$ cat src/rtl/power_mode_ctrl.sv
// power_mode_ctrl: power-mode sequencer (NORMAL/LP/SHUTDOWN) with idle escalation, forced sleep and timed wake ramp; optional dwell hysteresis under PMC_HYST_EN
package power_mode_pkg;
  typedef enum logic [1:0] {NORMAL = 2'd0, LP = 2'd1, SHUTDOWN = 2'd2} powermode_t;
endpackage

module power_mode_ctrl
  import power_mode_pkg::*;
#(
  parameter int CNT_W    = 8,
  parameter int LP_IDLE  = 16,
  parameter int SD_IDLE  = 64,
  parameter int WAKE_CYC = 4,
  parameter int DWELL    = 8
) (
  input  logic       clk,
  input  logic       rst,
  input  logic       activity,
  input  logic       wake_req,
  input  logic       sleep_req,
  output powermode_t p,
  output logic       mode_chg,
  output logic       in_wake
);
  typedef enum logic [1:0] {NORM, LPS, SD, WAKE} state_t;
  localparam logic [CNT_W-1:0] LP_LIM   = CNT_W'(LP_IDLE - 1);
  localparam logic [CNT_W-1:0] SD_LIM   = CNT_W'(SD_IDLE - 1);
  localparam logic [CNT_W-1:0] WAKE_LIM = CNT_W'(WAKE_CYC - 1);
  state_t           state_q, state_d;
  logic [CNT_W-1:0] idle_q, idle_d, wake_q, wake_d;
  powermode_t       p_d;
  logic             wake_up, to_hit, to_req, down_ok, chg;
`ifdef PMC_HYST_EN
  localparam logic [CNT_W-1:0] DWELL_LIM = CNT_W'(DWELL - 1);
  logic [CNT_W-1:0] dwell_q, dwell_d;
  logic             pend_q, pend_d;
  // Down-transitions wait for the dwell time; a timeout seen while blocked stays pending
  always_comb begin
    down_ok = dwell_q >= DWELL_LIM;
    to_req  = !activity && (to_hit || pend_q);
    dwell_d = chg ? '0 : (&dwell_q ? dwell_q : dwell_q + 1'b1);
    pend_d  = (chg || activity) ? 1'b0 : (pend_q || to_hit);
  end
  // Dwell and pending-timeout registers
  always_ff @(posedge clk or negedge rst)
    if (!rst) begin
      dwell_q <= '0;
      pend_q  <= 1'b0;
    end else begin
      dwell_q <= dwell_d;
      pend_q  <= pend_d;
    end
`else
  logic unused_dwell;
  assign unused_dwell = DWELL > 0;
  assign down_ok      = 1'b1;
  assign to_req       = !activity && to_hit;
`endif
  // Next-state decision: wake-up beats forced sleep, which beats idle timeout
  always_comb begin
    wake_up = activity || wake_req;
    to_hit  = !activity && idle_q == (state_q == NORM ? LP_LIM : SD_LIM);
    state_d = state_q;
    case (state_q)
      NORM: if (!wake_up && down_ok && (sleep_req || to_req)) state_d = sleep_req ? SD : LPS;
      LPS:  if (wake_up) state_d = NORM;
            else if (down_ok && (sleep_req || to_req)) state_d = SD;
      SD:   if (wake_up) state_d = WAKE;
      WAKE: if (wake_q == WAKE_LIM) state_d = NORM;
      default: state_d = NORM;
    endcase
    chg    = state_d != state_q;
    idle_d = (chg || activity) ? '0 : (&idle_q ? idle_q : idle_q + 1'b1);
    wake_d = (state_q == WAKE && !chg) ? wake_q + 1'b1 : '0;
    p_d    = state_d == NORM ? NORMAL : (state_d == SD ? SHUTDOWN : LP);
  end
  // State, counters and outputs, all registered from next-state
  always_ff @(posedge clk or negedge rst)
    if (!rst) begin
      state_q  <= NORM;
      idle_q   <= '0;
      wake_q   <= '0;
      p        <= NORMAL;
      mode_chg <= 1'b0;
      in_wake  <= 1'b0;
    end else begin
      state_q  <= state_d;
      idle_q   <= idle_d;
      wake_q   <= wake_d;
      p        <= p_d;
      mode_chg <= p_d != p;
      in_wake  <= state_d == WAKE;
    end
endmodule

$ cat config.mk
export PLATFORM = ihp-sg13g2
export DESIGN_NAME = power_mode_ctrl
export DESIGN_NICKNAME = d
export VERILOG_FILES = /design/src/rtl/power_mode_ctrl.sv
export SDC_FILE = /design/constraint.sdc
export NUM_CORES = 1
export LEC_CHECK = 0
export ABC_AREA = 0
export BUFFER_PORTS_ARGS = -buffer_cell sg13g2_buf_4
export CAP_MARGIN = 20
export CORE_AREA = 22 22 85 88
export CTS_CLUSTER_SIZE = 8
export DETAILED_ROUTE_END_ITERATION = 8
export DIE_AREA = 0 0 107 110
export PLACE_DENSITY = 0.76
export SYNTH_ARGS = -nofsm -noshare
export SYNTH_HDL_FRONTEND = slang
export SYNTH_SLANG_ARGS = --single-unit
$ cat constraint.sdc
create_clock -name clk -period 1.2 [get_ports clk]
set_input_delay 0.24 -clock clk [delete_from_list [all_inputs] [get_ports clk]]
set_output_delay 0.24 -clock clk [all_outputs]
set_load 0.05 [all_outputs]
Word-level counts from Yosys, hierarchy flattened --
Index checks and enable logic that the tools add are counted. Widths: inputs -> output; s select.
Cells by class: add/sub/neg operators 2, $mul 0, div/mod/pow operators 0, order comparisons 0, equality and inequality tests 10, shift operators 0, muxes and demuxes 13, bitwise logic cells 0, reduce and logical (&&, ||, !) cells 13
Operators with widths (number):
- $mux 8 | 3
- $add 8x1->8 const B | 2
- $mux 2 | 8
- $eq 2x2->1 const B | 4
- $eq 8x2->1 const B | 1
- $eq 8x6->1 | 1
- $pmux 2 s4 | 1
- $reduce_and 8->1 | 1
- $mux 6 | 1
- $logic_and 1x1->1 | 4
- $logic_not 2->1 | 2
- $ne 2x2->1 | 2
- $logic_not 1->1 | 3
- $logic_or 1x1->1 | 3
- $eq 2x1->1 const B | 1
- $ne 2x2->1 const B | 1
Storage, ports and cells: flip-flop bits (word level) 22, latch bits 0, memory bits (writable) 0, bits in read-only memories 0, bits of input ports 5, output and inout bits 4, word-level logic and storage cells 44, memories kept 0

Longest topological paths before layout --
Gate-level depths: netlist (run 1).
word-level depth 13, depth in mapped cells 7, depth with buffers taken out 5

Worst setup path before layout (run 1) --
No wires, ideal clock.
kind register to register, start point register idle_q[1], end point register idle_q[3], library setup time 0.125 ns, data arrival time 0.885 ns, required time 1.075 ns, slack 0.190 ns, stages on the path, launching flop included 7, buffers on the path 1, clock period less this slack 1.010 ns, cell sequence dfrbpq_1 > nand4_1 > nor4_1 > nor4_1 > o21ai_1 > buf_4 > nor3_1
On the way: word-level cells in the longest chain between the ends 10, elaborated cells between the ends (all ways) 16, classes of those cells 1 x add/sub; 3 x eq/ne; 6 x mux; 6 x reduce/logical
Ends and longest elaborated chain:
- start, declared | line 29 | logic [CNT_W-1:0] idle_q, idle_d, wake_q, wake_d;
- start signal, assigned | line 87 | idle_q <= idle_d;
- $eq 8x6->1 | line 61 | to_hit = !activity && idle_q == (state_q == NORM ? LP_LIM : SD_LIM);
- $logic_and 1x1->1 | line 61
- $logic_and 1x1->1 | line 56 | assign to_req = !activity && to_hit;
- $logic_or 1x1->1 | line 64, 66
- $mux 2 / $logic_and 1x1->1 (equally long branches) | line 66, 64
- $mux 2 (on tied branches) | line 65, 64
- $pmux 2 s4 | line 63 | case (state_q)
- $ne 2x2->1 | line 71 | chg = state_d != state_q;
- $logic_or 1x1->1 | line 72 | idle_d = (chg || activity) ? '0 : (&idle_q ? idle_q : idle_q + 1'b1);
- $ne 2x2->1 (no line) / $mux 8 (equally long branches)
Parallel ways exist; a longest one is shown, timed or not. The select of a mux whose other input is x is not followed. A chain may end at the register's enable or synchronous reset.

Worst setup path in the final report (run 1) --
start point register wake_q[6], end point register mode_chg
On the way: word-level cells in the longest chain between the ends 7, elaborated cells between the ends (all ways) 8, classes of those cells 3 x eq/ne; 4 x mux; 1 x reduce/logical
Ends and longest elaborated chain:
- start, declared | line 29
- start signal, assigned | line 88 | wake_q <= wake_d;
- $eq 8x2->1 (*) | line 68 | WAKE: if (wake_q == WAKE_LIM) state_d = NORM;
- $mux 2 (*) | line 68
- $pmux 2 s4 (*) | line 63
- via state_d[1] | line 28 | state_t state_q, state_d;
- $eq 2x2->1 | line 74 | p_d = state_d == NORM ? NORMAL : (state_d == SD ? SHUTDOWN : LP);
- $mux 2 | line 74
- $mux 2 (*) | line 74
- $ne 2x2->1 (*) | line 90 | mode_chg <= p_d != p;
- end signal, assigned | line 90
- end, declared | line 21 | output logic mode_chg,
Mark *: on every way through the listed nets, which the timed path passes. The rest lies on a longest branch.

==> qor.txt, run 1 <==
I/O pin count = 9
Leftover overflow at the end of global routing = 0
Register area share after synthesis = 0.517
Number of buffers between clock root and the deepest sink = 2
Final hold viol count = 0
Clock buffers created by TritonCTS = 5
Final non-filler cell area = 2190 µm²
Path type of the worst min-delay path = in -> async
Routed via count divided by cell count = 6.50
Share of power burned in combinational logic = 0.266
Placed wire-length estimate after detailed placement = 2320 µm
Mapped Nets = 124
Area overhead of the layout relative to synthesis = 10.1%
CTS sink count = 21
Core ar. = 4040 µm²
Full die area = 11,800 µm²
CTS tree = done
N_diodes = 0
Flip-flop and latch count after synthesis = 21
Sw Ratio = 0.282
Worst max-slew margin expressed relative to the limit = 0.907
Cell taking the most area after synthesis = sg13g2_dfrbpq_1
Internal Pwr Total = 0.00141 W
Placed cell count = 131
Post-cts repair resize count = 0
Crit-path cells = or4_1 > or3_1 > o21ai_1 > o21ai_1 > o21ai_1
Setup crit end kind = flip-flop
Final period demand of the worst path = 1.11 ns
RSZ-0062 raised after global routing = true
First-pass iteration count of the detailed router = 4
CTS Root Buffer Type = sg13g2_buf_2
Max-fanout violation count = 0
Cells after synthesis = 119
Library cell with the highest instance count after synthesis = sg13g2_nor2_1
Portion of synthesized cell area occupied by the leading cell type = 0.517
Number of antenna-violating nets in the routed design = 0
Setup clock skew after layout = 0.00605 ns
DRC viols = 0
Latest clock arrival within the worst-skew pair = 0.20 ns
Crit-path most repeated cell = sg13g2_o21ai_1
Required @ worst endpoint = 1.26 ns
Synth area leaders = sg13g2_dfrbpq_1 52%, sg13g2_nor2_1 8.0%, sg13g2_xor2_1 4.4%, sg13g2_o21ai_1 4.1%, sg13g2_xnor2_1 3.6%
Post-place instance area = 2110 µm²
First-pass GRT wire length = 5240 µm
Initial Util = 0.492
Critical Path Source Type = flip-flop
Worst setup path class = reg -> reg
Core Util, Final = 0.542
Reg2Reg Setup Slack = 0.09 ns
H-tree depth = 2
PwrDens = 900 nW/µm²
Net switching power = 0.000557 W
Most frequent cells after synthesis = 22 x sg13g2_nor2_1, 21 x sg13g2_dfrbpq_1, 9 x sg13g2_o21ai_1, 7 x sg13g2_nand2_1
Max Cap Viol = 0
Longest individual stage delay on the worst path = 0.24 ns
Setup violations, final = 0
Distinct cell type count of the synthesized netlist = 26
Antenna violations before repair = 0
Cell with the largest stage delay on the worst path = sg13g2_or4_1
Run status = completed
Wirelength per Cell = 22.3 µm
P_leak = 125 nW
Clk network pwr share = 0.124
Die boundary height = 110 µm
Synthesis Warnings = 1
Crit-path max FO = 3
Setup_tns = 0 ns
Post-route non-filler standard cell count = 141
Count of buffering cells on the critical path with inverters included = 0
Fmax = 901 MHz
Total standard cell area after synthesis = 1990 µm²
Vias in the first global route = 932
Width of the die = 107 µm
Sequential share of power = 0.610
Worst slew pin tran = 0.234 ns
Tot GR Track Use = 0.0402
Highest ir drop seen on vdd = 5.93 mV
Synth Area per Inst = 16.7 µm²
Final cycle utilization of the critical path = 0.925
Most instantiated flip-flop cell in the synthesis netlist = sg13g2_dfrbpq_1
Count of routing violations after the opening detailed-route iteration = 49
Layout Nets = 145
Crit path arrival time = 1.17 ns
IO Port Bufs = 8
Top cell family by delay on the critical path = simple AND/OR/NAND/NOR gates
Fraction of final layout cells with drive strength greater than 1 = 0.128
Largest net degree at the start of global routing = 9
Hold slack final = 0.242 ns
Clock-pin slew reported for the worst setup and hold paths after clock tree synthesis = 0.07 ns
Std cell rows = 17
Total number of tap cells = 0
Detailed-route via count = 916
Routability Congestion = 0.453
Total wire length after detailed routing = 3140 µm
Fin. max-slew vios = 0
path summary, 6_finish.rpt:
check,startpoint,end,cells after the start
worst max register to register,wake_q[6]$_DFF_PN0_,mode_chg$_DFF_PN0_,5
max in group asynchronous,rst,wake_q[5]$_DFF_PN0_,2
worst min-delay path,rst,idle_q[5]$_DFFE_PN0P_,1
worst min register to register,wake_q[0]$_DFF_PN0_,wake_q[0]$_DFF_PN0_,1
worst max-delay path,wake_q[6]$_DFF_PN0_,mode_chg$_DFF_PN0_,5
min in group clk,sleep_req,p[1]$_DFF_PN0_,3
per-layer routing:
metal   part of all wire  vias up  GRT usage  wire length (µm)
Metal3              0.40       42     0.0573              1270
Metal4             0.078        0    0.00490               244
Metal5                 0        -          0                 0
Metal1                 -      471          -                 -
Metal2              0.52      403      0.104              1620
what timing repair did:
item | CTS | global route
setup buffers | 2 | 0
hold endpoints to repair | 0 | 0
pin swaps | 1 | 1
endpoints found under the setup margin | 8 | 2
hold buffers | 0 | 0
cells in the final DEF (no fill, tap or decap), types with 3 or more instances in the layout:
cell	count
sg13g2_nor2_1	22
sg13g2_dfrbpq_1	21
sg13g2_inv_1	9
sg13g2_o21ai_1	9
sg13g2_buf_4	8
sg13g2_nand2_1	7
sg13g2_buf_2	7
sg13g2_buf_1	7
sg13g2_a21oi_1	6
sg13g2_xor2_1	6
sg13g2_xnor2_1	5
sg13g2_nand3_1	5
sg13g2_nor4_1	4
sg13g2_nor2b_1	4
sg13g2_or4_1	3
sg13g2_nand4_1	3
sg13g2_nor3_1	3
per-stage QoR:
stage | setup WS (ns) | power, W
6_report | 0.0904 | 0.00197
5_1_grt | -0.00179 | 0.00206
4_1_cts | 0.0975 | 0.00197
3_5_place_dp | -0.0315 | 0.00172
3_3_place_gp | 0.0000752 | 0.00171
2_1_floorplan | 0.190 | 0.00160
registers in the layout, indices dropped and copies added, names as in the netlist:
signal / count
idle_q: 8
wake_q: 8
in_wake: 1
state_q: 2
mode_chg: 1
p: 1
cells by family after synthesis:
kind of cell / count (synthesis) / share of synthesized area
buf+inv: 9 / 0.0392
xor+xnor: 11 / 0.0803
simple gates: 59 / 0.267
flops: 21 / 0.517
compound gates: 19 / 0.0958
area by class of cell:
cell class                 count  area, µm²
clock buffer                   5       45.4
clock inverter                 3       16.3
inverter                       6       32.7
sequential                    21       1030
multi-input combinational     89        882
timing repair buffer          17        185
fill                         227       1850
power groups by stage:
stage          Combinational [W]  Sequential (W)  Clock, W
4_1_cts                 0.000524         0.00120  0.000248
3_3_place_gp            0.000487         0.00122         0
2_1_floorplan           0.000342         0.00126         0
6_report                0.000524         0.00120  0.000244
3_5_place_dp            0.000500         0.00122         0
5_1_grt                 0.000582         0.00121  0.000269
Power figures use the tool's default switching activity.
==> run 2: changes to the inputs <==
- CAP_MARGIN: 20 -> unset
- GPL_TIMING_DRIVEN: unset -> 0
- REMOVE_ABC_BUFFERS: unset -> 1
==> qor.txt, run 2 (same netlist as run 1, synthesis figures left out) <==
Setup_tns = 0 ns
Detailed-route via count = 859
Area overhead of the layout relative to synthesis = 11.5%
Count of routing violations after the opening detailed-route iteration = 35
P_leak = 123 nW
Sequential share of power = 0.604
First-pass iteration count of the detailed router = 4
Sw Ratio = 0.279
Max Cap Viol = 0
I/O pin count = 9
Vias in the first global route = 830
Crit-path most repeated cell = sg13g2_o21ai_1
First-pass GRT wire length = 5050 µm
H-tree depth = 2
Fraction of final layout cells with drive strength greater than 1 = 0.157
Width of the die = 107 µm
Total number of tap cells = 0
Setup violations, final = 0
Wirelength per Cell = 22.4 µm
Leading registers by flop count = idle_q (8), wake_q (8), state_q (2)
Setup crit end kind = flip-flop
Leftover overflow at the end of global routing = 0
Crit-path cells = or4_1 > or3_1 > o21ai_1 > o21ai_1 > o21ai_1
Number of antenna-violating nets in the routed design = 0
Tot GR Track Use = 0.0405
Layout fillers = 227
Routed via count divided by cell count = 6.14
Final cycle utilization of the critical path = 0.925
Cell with the largest stage delay on the worst path = sg13g2_or4_1
Final period demand of the worst path = 1.11 ns
Final hold viol count = 0
Path type of the worst min-delay path = in -> reg
Wire length on Metal3 = 1190 µm
Share of power burned in combinational logic = 0.275
DRC viols = 0
Setup clock skew after layout = 0.0100 ns
Clk network pwr share = 0.121
Metal2 routed wirelength after detailed routing = 1900 µm
N_diodes = 0
Crit path arrival time = 1.19 ns
Number of buffers between clock root and the deepest sink = 2
Fmax = 901 MHz
Required @ worst endpoint = 1.28 ns
CTS tree = done
Latest clock arrival within the worst-skew pair = 0.20 ns
Area taken by multi-input logic gates = 896 µm²
Highest ir drop seen on vdd = 25.3 mV
Die boundary height = 110 µm
Topmost layer with routed signal wires = Metal4
Worst slew pin tran = 0.218 ns
PwrDens = 898 nW/µm²
Length of routed Metal4 wiring = 49 µm
Total wire length after detailed routing = 3130 µm
Placed wire-length estimate after detailed placement = 2330 µm
Seq. cell area = 1030 µm²
Worst setup path class = reg -> reg
Antenna violations before repair = 0
Max-fanout violation count = 0
Fin. max-slew vios = 0
Routability Congestion = 0.481
CTS sink count = 21
Crit-path max FO = 3
Layout Nets = 144
IO Port Bufs = 8
Run status = completed
Initial Util = 0.492
Largest net degree at the start of global routing = 9
Clock buffers created by TritonCTS = 5
Most frequent standard cell in the layout excluding fill and tap cells = sg13g2_nor2_1
Clock-pin slew reported for the worst setup and hold paths after clock tree synthesis = 0.07 ns
Core ar. = 4040 µm²
Full die area = 11,800 µm²
Hold slack final = 0.283 ns
Net switching power = 0.000556 W
Std cell rows = 17
Critical Path Source Type = flip-flop
CTS Root Buffer Type = sg13g2_buf_2
Commonest cells after routing, fill and taps aside = 22 x sg13g2_nor2_1, 20 x sg13g2_dfrbpq_1, 11 x sg13g2_buf_4
Longest individual stage delay on the worst path = 0.27 ns
Internal Pwr Total = 0.00143 W
Worst max-slew margin expressed relative to the limit = 0.913
==> run 2: layer usage <==
layer | track usage | up-vias
Metal1 | - | 466
Metal2 | 0.112 | 383
Metal3 | 0.0564 | 10
Metal4 | 0 | 0
Metal5 | 0 | -
==> run 2: area by class of cell <==
type	instances	area share
inverter	6	0.0147
clock buffer	5	0.0205
multi-input combinational	89	0.404
clock inverter	3	0.00736
timing repair buffer	16	0.0884
sequential	21	0.465
==> run 2: worst paths after layout <==
check	startpoint	to	slack, ns	cells after the start
min in group asynchronous	rst	wake_q[3]$_DFF_PN0_	0.39	2
min reg2reg	wake_q[0]$_DFF_PN0_	wake_q[0]$_DFF_PN0_	0.31	1
max	wake_q[6]$_DFF_PN0_	mode_chg$_DFF_PN0_	0.09	5
max reg2reg	wake_q[6]$_DFF_PN0_	mode_chg$_DFF_PN0_	0.09	5
max in group asynchronous	rst	idle_q[0]$_DFFE_PN0P_	0.71	2
min	wake_req	p[1]$_DFF_PN0_	0.28	4
==> run 2: power groups by stage <==
stage	clock network [W]	registers [W]	logic, W
floorplan	0	0.00130	0.000245
global placement	0	0.00122	0.000471
detailed placement	0	0.00122	0.000507
CTS	0.000248	0.00120	0.000520
global route	0.000277	0.00121	0.000603
finish	0.000241	0.00120	0.000546
==> run 2: per-stage QoR <==
| step | util | total power (W) | cell area (µm²) | worst slack [ns] | std cells |
|---|---|---|---|---|---|
| 2_1_floorplan | - | 0.00154 | 1940 | 0.0517 | 116 |
| 3_3_place_gp | 0.510 | 0.00169 | 2060 | -0.0830 | 124 |
| 3_5_place_dp | 0.517 | 0.00172 | 2090 | -0.141 | 128 |
| 4_1_cts | 0.534 | 0.00197 | 2160 | 0.00440 | 137 |
| 5_1_grt | 0.549 | 0.00209 | 2220 | -0.00435 | 140 |
| 6_report | 0.549 | 0.00199 | 2220 | 0.0898 | 140 |
==> run 2: critical path, delay by kind of cell (launching register included) <==
| family | cells | cell delay (ns) |
|---|---|---|
| and+or+nand+nor | 2 | 0.47 |
| AOI/OAI and AO/OA | 3 | 0.31 |
| DFF | 1 | 0.21 |
==> run 2: what timing repair did <==
action	CTS	global route
hold buffers	0	0
endpoints found under the setup margin	9	11
gates resized for setup	0	6
setup buffers	1	3
pin swaps	2	2
